<file path="src/rtl/tile_seq.sv">
// tile_seq - batch/epoch sequencer for the neural-network tile.
//
// Walks cfg_num_images images for cfg_epochs passes. For each image it fetches
// the image and label, launches the tile in inference or training mode, waits
// for completion and scores the result with a sequential argmax. A per-epoch
// correct count is reported on epoch_valid and the run ends with run_done.
//
// Ports:
//   clk, rst            clock, synchronous active-high reset
//   start, abort        run request (idle only) / stop run
//   cfg_*               run configuration, captured with start
//   img_req/img_idx     image fetch request and index
//   img_valid/img_label image present on the tile bus, with its label
//   tile_start_fp/_bp   one-cycle launch, inference / training
//   tile_label          label of the image in flight
//   tile_done/result    tile completion and its OUTPUT_SZ signed outputs
//   busy                sequencer not idle
//   epoch_valid/correct end-of-epoch pulse and that epoch's correct count
//   cur_epoch           epoch being processed
//   run_done            all epochs finished
//
// state    | meaning
// S_IDLE   | waiting for start
// S_FETCH  | img_req high, waiting for img_valid
// S_LAUNCH | one-cycle tile launch pulse
// S_WAIT   | waiting for tile_done
// S_SCORE  | argmax walk, one element per cycle
// S_NEXT   | advance image / epoch, epoch_valid at epoch end
// S_FINISH | two cycles; run_done in the second

module tile_seq #(
    parameter int OUTPUT_SZ = 10,
    parameter int IDX_W     = 16
) (
    input  logic                    clk,
    input  logic                    rst,
    input  logic                    start,
    input  logic                    abort,
    input  logic                    cfg_train,
    input  logic [IDX_W-1:0]        cfg_num_images,
    input  logic [7:0]              cfg_epochs,
    output logic                    img_req,
    output logic [IDX_W-1:0]        img_idx,
    input  logic                    img_valid,
    input  logic [7:0]              img_label,
    output logic                    tile_start_fp,
    output logic                    tile_start_bp,
    output logic [7:0]              tile_label,
    input  logic                    tile_done,
    input  logic [OUTPUT_SZ*32-1:0] tile_result,
    output logic                    busy,
    output logic                    epoch_valid,
    output logic [IDX_W-1:0]        epoch_correct,
    output logic [7:0]              cur_epoch,
    output logic                    run_done
);

    localparam int K_W = (OUTPUT_SZ > 1) ? $clog2(OUTPUT_SZ) : 1;
    localparam logic [K_W-1:0] LAST_K = K_W'(OUTPUT_SZ - 1);

    typedef enum logic [2:0] {
        S_IDLE, S_FETCH, S_LAUNCH, S_WAIT, S_SCORE, S_NEXT, S_FINISH
    } state_t;

    state_t             state_q, state_d;
    logic               fin_q, fin_d;
    logic               cfg_train_q, cfg_train_d;
    logic [IDX_W-1:0]   cfg_num_q, cfg_num_d;
    logic [7:0]         cfg_epochs_q, cfg_epochs_d;
    logic [IDX_W-1:0]   img_idx_q, img_idx_d;
    logic [7:0]         cur_epoch_q, cur_epoch_d;
    logic [IDX_W-1:0]   acc_q, acc_d;
    logic [IDX_W-1:0]   epoch_correct_q, epoch_correct_d;
    logic [7:0]         tile_label_q, tile_label_d;
    logic signed [31:0] res_q [OUTPUT_SZ];
    logic signed [31:0] res_d [OUTPUT_SZ];
    logic signed [31:0] best_val_q, best_val_d;
    logic [K_W-1:0]     best_idx_q, best_idx_d;
    logic [K_W-1:0]     k_q, k_d;

    logic               last_img;
    logic               last_epoch;
    logic signed [31:0] cand;
    logic               better;
    logic [K_W-1:0]     new_idx;

    assign last_img   = (img_idx_q >= cfg_num_q - IDX_W'(1));
    assign last_epoch = (cur_epoch_q >= cfg_epochs_q - 8'd1);
    assign cand       = res_q[k_q];
    // strict compare keeps the lowest index on ties
    assign better     = (cand > best_val_q);
    assign new_idx    = better ? k_q : best_idx_q;

    always_comb begin
        state_d         = state_q;
        fin_d           = 1'b0;
        cfg_train_d     = cfg_train_q;
        cfg_num_d       = cfg_num_q;
        cfg_epochs_d    = cfg_epochs_q;
        img_idx_d       = img_idx_q;
        cur_epoch_d     = cur_epoch_q;
        acc_d           = acc_q;
        epoch_correct_d = epoch_correct_q;
        tile_label_d    = tile_label_q;
        res_d           = res_q;
        best_val_d      = best_val_q;
        best_idx_d      = best_idx_q;
        k_d             = k_q;

        if (abort) begin
            state_d = S_IDLE;
        end else begin
            case (state_q)
                S_IDLE: begin
                    if (start) begin
                        cfg_train_d  = cfg_train;
                        cfg_num_d    = cfg_num_images;
                        cfg_epochs_d = cfg_epochs;
                        img_idx_d    = '0;
                        cur_epoch_d  = '0;
                        acc_d        = '0;
                        if (cfg_num_images == '0 || cfg_epochs == 8'd0) begin
                            state_d = S_FINISH;
                        end else begin
                            state_d = S_FETCH;
                        end
                    end
                end
                S_FETCH: begin
                    if (img_valid) begin
                        tile_label_d = img_label;
                        state_d      = S_LAUNCH;
                    end
                end
                S_LAUNCH: begin
                    state_d = S_WAIT;
                end
                S_WAIT: begin
                    if (tile_done) begin
                        for (int i = 0; i < OUTPUT_SZ; i++) begin
                            res_d[i] = tile_result[i*32 +: 32];
                        end
                        best_val_d = tile_result[31:0];
                        best_idx_d = '0;
                        k_d        = K_W'(1);
                        state_d    = S_SCORE;
                    end
                end
                S_SCORE: begin
                    if (better) begin
                        best_val_d = cand;
                        best_idx_d = k_q;
                    end
                    k_d = k_q + K_W'(1);
                    if (k_q == LAST_K) begin
                        if (8'(new_idx) == tile_label_q && acc_q != '1) begin
                            acc_d = acc_q + IDX_W'(1);
                        end
                        state_d = S_NEXT;
                    end
                end
                S_NEXT: begin
                    if (!last_img) begin
                        img_idx_d = img_idx_q + IDX_W'(1);
                        state_d   = S_FETCH;
                    end else begin
                        epoch_correct_d = acc_q;
                        acc_d           = '0;
                        img_idx_d       = '0;
                        if (!last_epoch) begin
                            cur_epoch_d = cur_epoch_q + 8'd1;
                            state_d     = S_FETCH;
                        end else begin
                            state_d = S_FINISH;
                        end
                    end
                end
                S_FINISH: begin
                    // first cycle arms, second cycle pulses run_done
                    if (fin_q) begin
                        state_d = S_IDLE;
                    end else begin
                        fin_d = 1'b1;
                    end
                end
                default: state_d = S_IDLE;
            endcase
        end
    end

    always_ff @(posedge clk) begin
        if (rst) begin
            state_q         <= S_IDLE;
            fin_q           <= 1'b0;
            cfg_train_q     <= 1'b0;
            cfg_num_q       <= '0;
            cfg_epochs_q    <= '0;
            img_idx_q       <= '0;
            cur_epoch_q     <= '0;
            acc_q           <= '0;
            epoch_correct_q <= '0;
            tile_label_q    <= '0;
            for (int i = 0; i < OUTPUT_SZ; i++) begin
                res_q[i] <= '0;
            end
            best_val_q      <= '0;
            best_idx_q      <= '0;
            k_q             <= '0;
        end else begin
            state_q         <= state_d;
            fin_q           <= fin_d;
            cfg_train_q     <= cfg_train_d;
            cfg_num_q       <= cfg_num_d;
            cfg_epochs_q    <= cfg_epochs_d;
            img_idx_q       <= img_idx_d;
            cur_epoch_q     <= cur_epoch_d;
            acc_q           <= acc_d;
            epoch_correct_q <= epoch_correct_d;
            tile_label_q    <= tile_label_d;
            res_q           <= res_d;
            best_val_q      <= best_val_d;
            best_idx_q      <= best_idx_d;
            k_q             <= k_d;
        end
    end

    assign img_req       = (state_q == S_FETCH);
    assign img_idx       = img_idx_q;
    assign tile_start_fp = (state_q == S_LAUNCH) && !cfg_train_q;
    assign tile_start_bp = (state_q == S_LAUNCH) && cfg_train_q;
    assign tile_label    = tile_label_q;
    assign busy          = (state_q != S_IDLE);
    assign epoch_valid   = (state_q == S_NEXT) && last_img;
    // the finished count is shown in the pulse cycle itself, then held
    assign epoch_correct = epoch_valid ? acc_q : epoch_correct_q;
    assign cur_epoch     = cur_epoch_q;
    assign run_done      = (state_q == S_FINISH) && fin_q;

endmodule

</file>
<file path="config.mk">
export PLATFORM = ihp-sg13g2
export DESIGN_NAME = tile_seq
export DESIGN_NICKNAME = d
export VERILOG_FILES = /design/src/rtl/tile_seq.sv
export SDC_FILE = /design/constraint.sdc
export NUM_CORES = 1
export LEC_CHECK = 0
export ABC_CLOCK_PERIOD_IN_PS = 3300
export BUFFER_PORTS_ARGS = -buffer_cell sg13g2_buf_2
export CAP_MARGIN = 15
export CORE_ASPECT_RATIO = 1.2
export CORE_UTILIZATION = 40
export DETAILED_ROUTE_END_ITERATION = 12
export SLEW_MARGIN = 40
export SYNTH_ARGS = -nofsm -noshare
export SYNTH_HDL_FRONTEND = slang
export SYNTH_SLANG_ARGS = --single-unit
export TNS_END_PERCENT = 100
</file>
<file path="constraint.sdc">
create_clock -name clk -period 3.3 [get_ports clk]
set_input_delay 0.495 -clock clk [delete_from_list [all_inputs] [get_ports clk]]
set_output_delay 0.495 -clock clk [all_outputs]
set_load 0.01 [all_outputs]
</file>
# Yosys cells after proc, flatten, opt, wreduce, memory -nomap -nowiden
# Cells that the tools add are included.
# totals
elab_cells	113
regBits	453
in_bits	359
# op_classes
add_sub_neg	6
reduce_logical	26
order_cmp	4
bitwise	3
n_mux	33
eq_ne	18
# op_table
cell	n
binary-select mux 32 bit (select 4 bit)	1
two-way mux 32 bit	4
two-way mux 16 bit	6
case mux 32 bit (2 select lines)	1
case mux 16 bit (3 select lines)	1
adder 16 x 1 -> 16 bit (second input constant)	2
> comparator 32 bit	1
case mux 16 bit (2 select lines)	1
two-way mux 3 bit	8
two-way mux 8 bit	3
case mux 3 bit (7 select lines)	1
AND reduction 3 bit	6
>= comparator 16 bit	1
logical NOT 16 bit	1
!= test 16 bit (second input constant)	1
!= test 2 bit (second input constant)	8
case mux 4 bit (2 select lines)	2
case mux 8 bit (2 select lines)	1
subtractor 16 x 1 -> 16 bit (second input constant)	1
two-way mux 4 bit	3
AND reduction 5 bit	2
== test 3 bit (second input constant)	3
adder 8 x 1 -> 8 bit (second input constant)	1
== test 4 x 8 -> 1 bit	1
other kinds (22)	30

# Logic depth before layout (Yosys ltp)
# Gate-level depths: netlist (run 1).
# logic_depth
depth_word	11
ltp_mapped	21
mapped_depth_nobuf	14

# Worst setup path after synthesis (run 1)
# Ideal clock, no wire load.
# synth_path
kind	reg2out
startpoint	reg cfg_num_q[0]
endpoint	out epoch_correct[0]
path_slack_ps	847
arrival_time_ps	1958
path_stages_with_launch	18
path_cell_list	dfrbpq_1 > buf_4 > or4_1 > buf_4 > nor4_1 > buf_1 > a21oi_1 > o21ai_1 > and4_1 > and3_2 > buf_8 > nor3_1 > o21ai_1 > nand2_1 > buf_4 > buf_1 > nand2_1 > o21ai_1
# synth_via
elab_chain_cells	4
# synth_rtl
item	line_no	text
from (decl)	68	logic [IDX_W-1:0] cfg_num_q, cfg_num_d;
from (signal assigned)	213	cfg_num_q <= cfg_num_d;
subtractor 16 x 1 -> 16 bit	87	assign last_img = (img_idx_q >= cfg_num_q - IDX_W'(1));
>= comparator 16 bit	87	
logical AND 1 bit	233	assign epoch_valid = (state_q == S_NEXT) && last_img;
two-way mux 16 bit	235	assign epoch_correct = epoch_valid ? acc_q : epoch_correct_q;
to (decl)	53	output logic [IDX_W-1:0] epoch_correct,
# Every way passes these cells.

# Final worst setup path (run 1)
# layout_path
startpoint	reg k_q[0]
endpoint	reg best_val_q[1]
# layout_via
elab_chain_cells	7
# layout_rtl
item	line_no	text
from (decl)	79	logic [K_W-1:0] k_q, k_d;
from (signal assigned)	223	k_q <= k_d;
inverter 4 -> 5 bit (not written as such) *	89	assign cand = res_q[k_q];
binary-select mux 32 bit (select 4 bit) *	89	
two-way mux 32 bit (not written as such) * (2 in a row)	89	
> comparator 32 bit	91	assign better = (cand > best_val_q);
!= test 2 bit (no line)	-	
AND reduction 4 bit (no line)	-	
to (signal assigned)	221	best_val_q <= best_val_d;
to (decl)	77	logic signed [31:0] best_val_q, best_val_d;
# Mark *: on every way between the ends. The rest lies on a longest branch, timed or not. The select of a mux whose other input is x is not followed.
# A chain may end at the register's enable or synchronous reset.

==> summary.md, run 1 <==
| Metric | Value |
|---|---|
| Routed via count | around 24000 |
| Syn Area/Cell | about 15 um2 |
| DRT iter0 DRCs | around 1400 |
| Fmax | approximately 0.32 GHz |
| Cell taking the most area after synthesis | dfrbpq_1 |
| Gr ovfl total | 0 |
| VDD IR max | ~8.0 mV |
| Antenna violations before repair | 0 |
| Sw frac | 0.159 |
| Final Max Slew Viols | 0 |
| Top-count cell post-synth | nand2_1 |
| Final antenna-violating net count | 0 |
| Slew at the pin closest to its max-slew limit | between 0.4 and 0.5 ns |
| Tap Count | 0 |
| CTS root buffer | buf_16 |
| Routed WL | around 120000 um |
| Die ar. | between 100000 and 150000 um2 |
| Final worst path period share | 0.952 |
| Number of top-level pins | 413 |
| Final hold violation count | 0 |
| Layout cell share with drive strength beyond 1 | 0.143 |
| Startpoint types | register |
| Yosys top cell area share | 0.463 |
| Slew headroom | 0.827 |
| GR Util Metal3 | 0.185 |
| Register area share after synthesis | 0.463 |
| Final Util | 0.490 |
| Worst-path fanout max | 8 |
| Fin crit period | roughly 3.1 ns |
| Core Footprint | around 120000 um2 |
| Largest net degree at the start of global routing | 17 |
| DR WL/cell | roughly 30 um |
| Gate power share | 0.041 |
| Failing checks | max-fanout violations |
| Sink Count | around 450 |
| DRT Pass-1 Iters | 5 |
| Row cnt | 99 |
| Chip width | between 300 and 400 um |
| Most Crowded Layer GR | Metal2 |
| GP Congestion | 0.618 |
| Port bufs | slightly above 400 |
| DRC | 0 |
| Number of global-route vias before repair | between 20000 and 25000 |
| Register-to-register setup slack | between 0.15 and 0.2 ns |
| Pleak | 4020 nW |
| Clk pwr share | 0.400 |
| #FFs+latches synth | ~450 |
| Ant diodes | 0 |
| Layout net count | approximately 4500 |
| Status | complete, but fails checks |
| Max-fanout violation count | 1 |
| Commonest cells in the netlist | nand2_1 (847), a21oi_1 (472), dfrbpq_1 (453) |
| CTS tree | built |
| Internal Pwr Total | between 10 and 15 mW |
| Distinct cells, synth | 42 |
| Sequential fraction of design power | 0.558 |
| Power density cells | roughly 230 nW/um2 |
| Die Y | slightly above 400 um |
| Ys Warns | 1 |
| First-pass GRT wire length | around 180000 um |
| Worst Path Class, Setup | register to register |
| Reg clk slew, reported paths | 0.03 ns |
| Setup Skew | ~0.017 ns |
| Critical Path End Type | register |
| Top_reg_cell synth | dfrbpq_1 |
| Cell area after synthesis | 47900 um2 |
| CTS H-Tree Depth | 4 |
| P_sw | roughly 2.1 mW |
| Worst-Skew Late Latency | roughly 0.34 ns |
| GRT Overall Usage | 0.109 |
| # setup viols final | 0 |
| CP required | between 3 and 4 ns |
| Vias/cell | 5.80 |
| CP Data Arrival Time | ~3.4 ns |
| Synth-to-layout area growth | 20.7% |
| Clock buffer depth | 3 |
| Cts bufs inserted | 74 |
| GR Util Metal4 | 0.00310 |
| DPL Wire Length | 104000 um |
| Setup total negative slack | 0 ns |
| Area contributors post-synth | dfrbpq_1 (46%), nand2_1 (13%), a21oi_1 (8.9%) |
| Initial Util | 0.406 |
| Hold Crit Class | register to register |
| Max-Cap Viols | 0 |
| Cells after synthesis | 3148 |
| Routing usage on Metal2 | 0.253 |
==> kinds of logic after synthesis <==
group                  after synthesis  share of synthesized area
XOR/XNOR                            38                     0.0115
AO/OA/AOI/OAI                      669                      0.132
buffers and inverters              391                     0.0806
other                                1                   0.000151
AND/OR/NAND/NOR                   1427                      0.243
multiplexers                       169                     0.0698
flip-flops                         453                      0.463
==> placed cells by master (no fill, tap or decap), types with 14 or more instances in the layout <==
master / synthesis / layout
xnor2_1: 26 / 26
nor2b_1: 19 / 19
mux2_1: 155 / 155
and2_1: 32 / 32
buf_1: 221 / 290
nand4_1: 16 / 16
nor3_1: 54 / 54
or4_1: 22 / 22
a22oi_1: 40 / 40
or2_1: 24 / 24
a221oi_1: 21 / 21
tiehi: 1 / 453
a21oi_1: 472 / 470
nand2_1: 847 / 845
buf_2: 32 / 453
nor2_1: 192 / 192
nor4_1: 25 / 23
nand2b_1: 52 / 52
mux4_1: 14 / 14
dfrbpq_1: 453 / 448
o21ai_1: 116 / 116
buf_16: 10 / 81
a21o_1: 16 / 16
inv_1: 67 / 67
or3_1: 22 / 22
nand3_1: 72 / 72
==> power by group through the flow <==
stage,logic [mW],registers [mW],clock network (mW)
after floorplan,0.302,7.54,0
after global placement,0.518,7.56,0
after detailed placement,0.522,7.56,0
after CTS,0.525,7.50,5.42
after global routing,0.612,7.50,5.62
final,0.553,7.50,5.38
==> state kept, by name (all words and copies together) (netlist names), 16 cells and up <==
signal	flops
cfg_num_q	16
res_q	320
best_val_q	32
epoch_correct_q	16
acc_q	16
img_idx	16
==> stage by stage <==
stage	hold slack (ns)	cells	total power, mW	worst slack, ns	area (um2)
after detailed placement	0.288	4012	8.08	0.131	53900
after floorplan	0.275	3600	7.84	0.847	51200
final	0.293	4114	13.4	0.159	57900
after global placement	0.284	4012	8.08	0.176	53900
after CTS	0.251	4096	13.4	0.0413	57700
after global routing	0.242	4114	13.7	-0.0678	57900
==> worst paths after layout <==
kind                       startpoint                  end  cells after the start
hold reg to reg   epoch_correct_q[11]  epoch_correct_q[11]                      2
setup reg to reg               k_q[0]        best_val_q[1]                     20
setup / recovery               k_q[0]        best_val_q[1]                     20
hold / removal    epoch_correct_q[11]  epoch_correct_q[11]                      2
==> per-layer routing <==
layer | part of all wire | wire length [um]
Metal5 | 0.00030 | 37
Metal4 | 0.034 | 4180
Metal2 | 0.50 | 62000
Metal3 | 0.47 | 58400
==> cell type report <==
cell class                 instances  area [um2]
clock buffer                      82        3700
multi-input combinational       2303       21900
tie                              453        3290
timing repair buffer             752        6370
sequential                       453       22200
fill                            6995       60100
inverter                          71         405
==> what timing repair did <==
action / 4_1_cts / 5_1_grt
gates resized for setup: 0 / 22
setup buffers: 2 / 18
endpoints found under the setup margin: 16 / 49
hold buffers: 0 / 0
pin swaps: 1 / 11
==> critical path: stages (launching register included) <==
cell and delay [ns]:
dfrbpq_1 0.24, buf_8 0.12, buf_2 0.15, buf_2 0.17, mux2_1 0.21, o21ai_1 0.10, nor3_1 0.07, a21oi_2 0.16
a221oi_1 0.13, buf_2 0.13, buf_1 0.08, nor3_1 0.10, a221oi_1 0.10, or4_1 0.22, a21o_1 0.16, a221oi_1 0.17
nand2b_2 0.18, buf_2 0.15, buf_2 0.15, mux2_1 0.19, nor2_1 0.05
Power figures use the tool's default switching activity.
==> run 2: changes to the inputs <==
--- a/config.mk
+++ b/config.mk
@@ -8,7 +8,7 @@
 export ABC_CLOCK_PERIOD_IN_PS = 3300
 export BUFFER_PORTS_ARGS = -buffer_cell sg13g2_buf_2
 export CAP_MARGIN = 15
-export CORE_ASPECT_RATIO = 1.2
+export CORE_ASPECT_RATIO = 1.5
 export CORE_UTILIZATION = 40
 export DETAILED_ROUTE_END_ITERATION = 12
 export SLEW_MARGIN = 40
==> summary.md, run 2 (synthesis gave the netlist of run 1 again) <==
| Metric | Value |
|---|---|
| Buf/Inv on CP | 5 (-2) |
| Final Util | 0.489 (-0.00175) |
| Cts bufs inserted | 74 (unchanged) |
| GRT Overall Usage | 0.109 (-0.000213) |
| VDD IR max | 6.58 mV (-18%) |
| R2R Path End | best_val_q[0] |
| Final Max Slew Viols | 0 (unchanged) |
| CP Cell Sequence | or4_1, nor3_2, buf_2, mux2_1, a22oi_1, nor2b_1, o21ai_1, and3_2, o21ai_1, o21ai_1, buf_4, nand2_1, buf_4, buf_4, nand2_1, o21ai_1, buf_2 |
| Hold Path Sink | epoch_correct_q[10] |
| Power density cells | 232 nW/um2 (-0.11%) |
| Final hold violation count | 0 (unchanged) |
| Worst Path Class, Setup | register to output port |
| Final worst path period share | 0.938 (-0.0139) |
| Gr ovfl total | 0 (unchanged) |
| Worst Hold Depth | 2 (unchanged) |
| Max-fanout violation count | 1 (unchanged) |
| DRT iter0 DRCs | 1630 (+20%) |
| DR WL/cell | 30.3 um (about the same) |
| Row cnt | 111 (+12%) |
| Largest net degree at the start of global routing | 17 (unchanged) |
| Max stage delay cell, worst path | or4_1 |
| Max-Cap Viols | 0 (unchanged) |
| CP required | 2.80 ns (-0.71 ns) |
| Setup Skew | 0.00944 ns (-0.00758 ns) |
| Die ar. | 146000 um2 (+0.27%) |
| Non-filler cells, final | 4105 (-0.22%) |
| Most common cell after layout, fill and taps aside | nand2_1 |
| Initial Util | 0.405 (-0.00140) |
| Pleak | 4040 nW (+0.49%) |
| CP peak stage delay | 0.30 ns (+0.06 ns) |
| Number of global-route vias before repair | 24100 (-1.4%) |
| Routed WL | 124000 um (-0.19%) |
| Layout cell share with drive strength beyond 1 | 0.140 (-0.00261) |
| Hold Crit Class | register to register |
| Slew headroom | 0.847 (+0.0201) |
| Vias/cell | 5.88 (+1.3%) |
| R2R Path Start | k_q[2] |
| Chip width | 318 um (-9.5%) |
| Die Y | 459 um (+11%) |
| Inst Count DP | 4010 (-0.050%) |
| Sink Count | 453 (unchanged) |
| Fillers | 7020 (+0.36%) |
| Worst-path fanout max | 8 (unchanged) |
| Critical Path End Type | output port |
| GP Congestion | 0.585 (-5.4%) |
| R2R depth | 16 (-20%) |
| Worst-Skew Late Latency | 0.32 ns (-0.02 ns) |
| DRT Pass-1 Iters | 5 (unchanged) |
| Failing checks | max-fanout violations |
| First-pass GRT wire length | 180000 um (-0.22%) |
| Final antenna-violating net count | 0 (unchanged) |
| Startpoint types | register |
| Fmax | 0.323 GHz (+1.5%) |
| Number of top-level pins | 413 (unchanged) |
| CP Data Arrival Time | 2.60 ns (-0.75 ns) |
| # setup viols final | 0 (unchanged) |
| Fin crit period | 3.10 ns (-0.0460 ns) |
| Clock buffer depth | 3 (unchanged) |
| Layout net count | 4458 (-0.20%) |
| DRC | 0 (unchanged) |
| Synth-to-layout area growth | 20.7% (about the same) |
| Tap Count | 0 (unchanged) |
| Routed via count | 24100 (+1.1%) |
| Largest Register | res_q |
| Hold Startpoint | epoch_correct_q[10] |
| Port bufs | 412 (unchanged) |
| Ant diodes | 0 (unchanged) |
| Biggest regs | res_q: 320 flops, best_val_q: 32 flops |
| DPL Wire Length | 104000 um (about the same) |
| Slew at the pin closest to its max-slew limit | 0.384 ns (-0.0505 ns) |
| Reg clk slew, reported paths | 0.02 ns (about the same) |
| CTS tree | built |
| Core Footprint | 118000 um2 (+0.35%) |
| Commonest non-fill, non-tap cells in the layout | nand2_1 (847), a21oi_1 (472), tiehi (453) |
| Status | complete, but fails checks |
| CTS H-Tree Depth | 4 (unchanged) |
| Antenna violations before repair | 1 (+1) |
| CTS root buffer | buf_16 |
| Register-to-register setup slack | 0.21 ns (+0.05 ns) |
| Cell mode on critical path | o21ai_1 |
| Max reg flops | 320 (unchanged) |
| Top Family by Delay on Critical Path | simple AND/OR/NAND/NOR gates |
[run 2: changes by cell type in the layout (fill, tap and decap cells not counted), moves of 2 or more]
cell      previous run  this run
a21oi_1            470       472
buf_4                6        10
a21oi_2              6         4
dfrbpq_1           448       450
nand2_2              4         2
dfrbpq_2             5         3
buf_2              453       438
buf_1              290       287
nand2_1            845       847
buf_8                4         9
[run 2: final cells by class]
cell class / count / area (um2) / area share
Sequential cell: 453 / 22200 / 0.384
Multi-Input combinational cell: 2303 / 21900 / 0.378
Timing Repair Buffer: 743 / 6390 / 0.110
Clock buffer: 82 / 3700 / 0.0639
Tie cell: 453 / 3290 / 0.0568
Inverter: 71 / 405 / 0.00699
[run 2: how the worst max path moves through the flow]
stage	startpoint	cells past startpoint	slack, ns	endpoint
final	cfg_num_q[0]	17	0.20	epoch_correct[3]
after global routing	cfg_num_q[3]	17	-0.008	epoch_correct[3]
after floorplan	cfg_num_q[0]	17	0.85	epoch_correct[0]
after detailed placement	k_q[1]	17	0.18	acc_q[3]
after global placement	k_q[1]	17	0.25	acc_q[4]
after CTS	cfg_num_q[1]	17	0.05	epoch_correct[0]
[run 2: tightest hold or removal path: cells and delay by family (launching register included)]
kind / cells / cell delay [ns]
AND/OR/NAND/NOR: 1 / 0.03
flip-flops: 1 / 0.17
AO/OA/AOI/OAI: 1 / 0.05
[run 2: per-stage QoR]
step                power, mW  area [um2]  setup slack [ns]  hold WS [ns]  TNS, ns
floorplan                7.84       51200             0.847         0.275        0
global placement         8.08       54000             0.246         0.286        0
detailed placement       8.08       54000             0.177         0.289        0
CTS                      13.4       57700            0.0526         0.249        0
global route             13.7       57900          -0.00796         0.269  -0.0102
finish                   13.4       57900             0.205         0.295        0
[run 2: repair_timing]
| action | CTS | global route |
|---|---|---|
| setup endpoints to repair | 10 | 28 |
| setup buffers | 3 | 10 |
| pin swaps | 2 | 7 |
| hold buffers | 0 | 0 |
| gates resized for setup | 1 | 11 |
[run 2: power by group]
group / internal [mW] / switching (mW)
Sequential: 7.48 / 0.0214
Combinational: 0.232 / 0.318
Clock: 3.58 / 1.78
[run 2: layer usage]
layer,vias up,part of all wire,GRT usage,routed length [um]
Metal1,12400,-,-,-
Metal2,11100,0.52,0.274,64300
Metal3,679,0.44,0.169,54200
Metal4,6,0.047,0.00328,5910
Metal5,-,0.00068,0,85
==> run 3: changes to the inputs <==
--- a/config.mk
+++ b/config.mk
@@ -9,8 +9,9 @@
 export BUFFER_PORTS_ARGS = -buffer_cell sg13g2_buf_2
 export CAP_MARGIN = 15
 export CORE_ASPECT_RATIO = 1.5
-export CORE_UTILIZATION = 40
+export CORE_UTILIZATION = 49
 export DETAILED_ROUTE_END_ITERATION = 12
+export PLACE_DENSITY = 0.71
 export SLEW_MARGIN = 40
 export SYNTH_ARGS = -nofsm -noshare
 export SYNTH_HDL_FRONTEND = slang
==> summary.md, run 3 (synthesis gave the netlist of run 1 again) <==
| Metric | Value |
|---|---|
| Status | complete, but fails checks |
| Failing checks | max-fanout violations |
| DPL Wire Length | 100000 um (-3.5%) |
| Final antenna-violating net count | 0 (unchanged) |
| Largest Register | res_q |
| VDD IR max | 7.63 mV (+16%) |
| Sequential Area | 22200 um2 (about the same) |
| Startpoint types | register |
| Hold Startpoint | res_q[119] |
| Pleak | 2680 nW (-34%) |
| Register-to-register setup slack | 0.15 ns (-0.06 ns) |
| Antenna violations before repair | 1 (unchanged) |
| Fillers | 5231 (-25%) |
| Slew at the pin closest to its max-slew limit | 0.545 ns (+0.161 ns) |
| Core Footprint | 96300 um2 (-19%) |
| CP required | 3.48 ns (+0.68 ns) |
| Synth-to-layout area growth | 21.1% |
| Commonest non-fill, non-tap cells in the layout | nand2_1 (846), a21oi_1 (472), tiehi (453) |
| Max-Cap Viols | 0 (unchanged) |
| Slew headroom | 0.783 (-0.0641) |
| Chip width | 290 um (-8.6%) |
| GP Congestion | 0.579 (-1.1%) |
| CTS tree | built |
| Worst-Skew Late Latency | 0.33 ns (about the same) |
| Cts bufs inserted | 74 (unchanged) |
| Biggest regs | res_q: 320 flops, best_val_q: 32 flops |
| First-pass GRT wire length | 177000 um (-2.2%) |
| Tap Count | 0 (unchanged) |
| CP Cell Sequence | buf_2, buf_1, buf_1, mux4_1, mux2_1, a22oi_1, nand2_1, nor2b_1, nor4_1, nand4_1, mux2_1, a22oi_1, buf_4, buf_1, nand3b_1, nand4_1 |
| Critical Path End Type | register |
| Final hold violation count | 0 (unchanged) |
| R2R Path Start | k_q[0] |
| Hold Crit Class | register to register |
| Max stage delay cell, worst path | nor4_1 |
| Max reg flops | 320 (unchanged) |
| CP startpoint | k_q[0] |
| CTS H-Tree Depth | 4 (unchanged) |
| Gr ovfl total | 0 (unchanged) |
| Reg clk slew, reported paths | 0.03 ns (about the same) |
| DRC | 0 (unchanged) |
| DR WL/cell | 29.3 um (-3.3%) |
| Cell mode on critical path | buf_1 |
| # setup viols final | 0 (unchanged) |
| Setup Skew | 0.0160 ns (+0.00652 ns) |
| Hold-fix buffers, CTS | 0 (unchanged) |
| Row cnt | 100 (-9.9%) |
| Die ar. | 121000 um2 (-17%) |
| Setup total negative slack | 0 ns (unchanged) |
| Die Y | 418 um (-8.9%) |
| Port bufs | 412 (unchanged) |
| Final Util | 0.602 (+0.114) |
| Most common cell after layout, fill and taps aside | nand2_1 |
| Routed via count | 24200 (+0.32%) |
| CTS root buffer | buf_16 |
| Number of global-route vias before repair | 23800 (-1.1%) |
| Fin crit period | 3.15 ns (+0.0572 ns) |
| Final worst path period share | 0.955 (+0.0173) |
| Clock buffer depth | 3 (unchanged) |
| Area of the multi-input gates | 21900 um2 (about the same) |
| CP Data Arrival Time | 3.34 ns (+0.74 ns) |
| Routed WL | 121000 um (-3.0%) |
| DRT Pass-1 Iters | 5 (unchanged) |
| Largest net degree at the start of global routing | 17 (unchanged) |
| Layout cell share with drive strength beyond 1 | 0.144 (+0.00362) |
| GRT Overall Usage | 0.127 (+0.0178) |
| Ant diodes | 0 (unchanged) |
| Final Max Slew Viols | 0 (unchanged) |
| Worst-path fanout max | 8 (unchanged) |
| Initial Util | 0.497 (+0.0927) |
| Fmax | 0.317 GHz (-1.8%) |
| Max-fanout violation count | 1 (unchanged) |
| Power density cells | 231 nW/um2 (-0.44%) |
| Power Total | 13.4 mW (-0.13%) |
| CP peak stage delay | 0.35 ns (+0.05 ns) |
| Vias/cell | 5.88 (about the same) |
| Sink Count | 453 (unchanged) |
| Number of top-level pins | 413 (unchanged) |
| Worst Path Class, Setup | register to register |
| DRT iter0 DRCs | 1592 (-2.3%) |
| Layout net count | 4473 (+0.34%) |
-- run 3: cell types whose count changed in the layout (fill, tap and decap cells not counted), sizes merged --
| cell | delta |
|---|---|
| buf | +15 |
-- run 3: where the power goes --
| group | internal, mW | switching [mW] |
|---|---|---|
| Clock | 3.58 | 1.76 |
| Sequential | 7.48 | 0.0219 |
| Combinational | 0.234 | 0.319 |
-- run 3: worst max-delay path, delay by kind of cell (launching register included) --
family          cells  cell delay [ns]
mux                 3             0.53
compound gates      2             0.23
buf+inv             5             0.89
simple gates        6             1.04
flops               1             0.31
-- run 3: routing by layer --
layer | global-route usage | vias up | wire length [um]
Metal1 | - | 12400 | -
Metal2 | 0.319 | 11000 | 61800
Metal3 | 0.191 | 772 | 51300
Metal4 | 0.00965 | 21 | 7510
Metal5 | 0 | - | 116
-- run 3: path summary, 6_finish.rpt --
kind / endpoint / cells after the start
worst min-delay path: res_q[119] / 2
worst min register to register: res_q[119] / 2
worst max register to register: acc_q[2] / 16
worst max-delay path: acc_q[2] / 16
-- run 3: timing repair --
action,in CTS,in global routing
gates resized for setup,1,20
endpoints found under the setup margin,13,45
pin swaps,2,14
setup buffers,3,15
-- run 3: cell type report --
type | count | area share
Multi-Input combinational cell | 2303 | 0.377
Clock buffer | 82 | 0.0637
Tie cell | 453 | 0.0566
Timing Repair Buffer | 758 | 0.113
Inverter | 71 | 0.00697
Sequential cell | 453 | 0.383
-- run 3: per-stage QoR --
step                area, um2  hold WS, ns  instances  setup WS [ns]
floorplan               51200        0.275       3600          0.847
global placement        54100        0.283       4020          0.238
detailed placement      54100        0.286       4020          0.111
CTS                     57900        0.246       4105         0.0198
global route            58000        0.253       4120       -0.00682
finish                  58000        0.293       4120          0.147
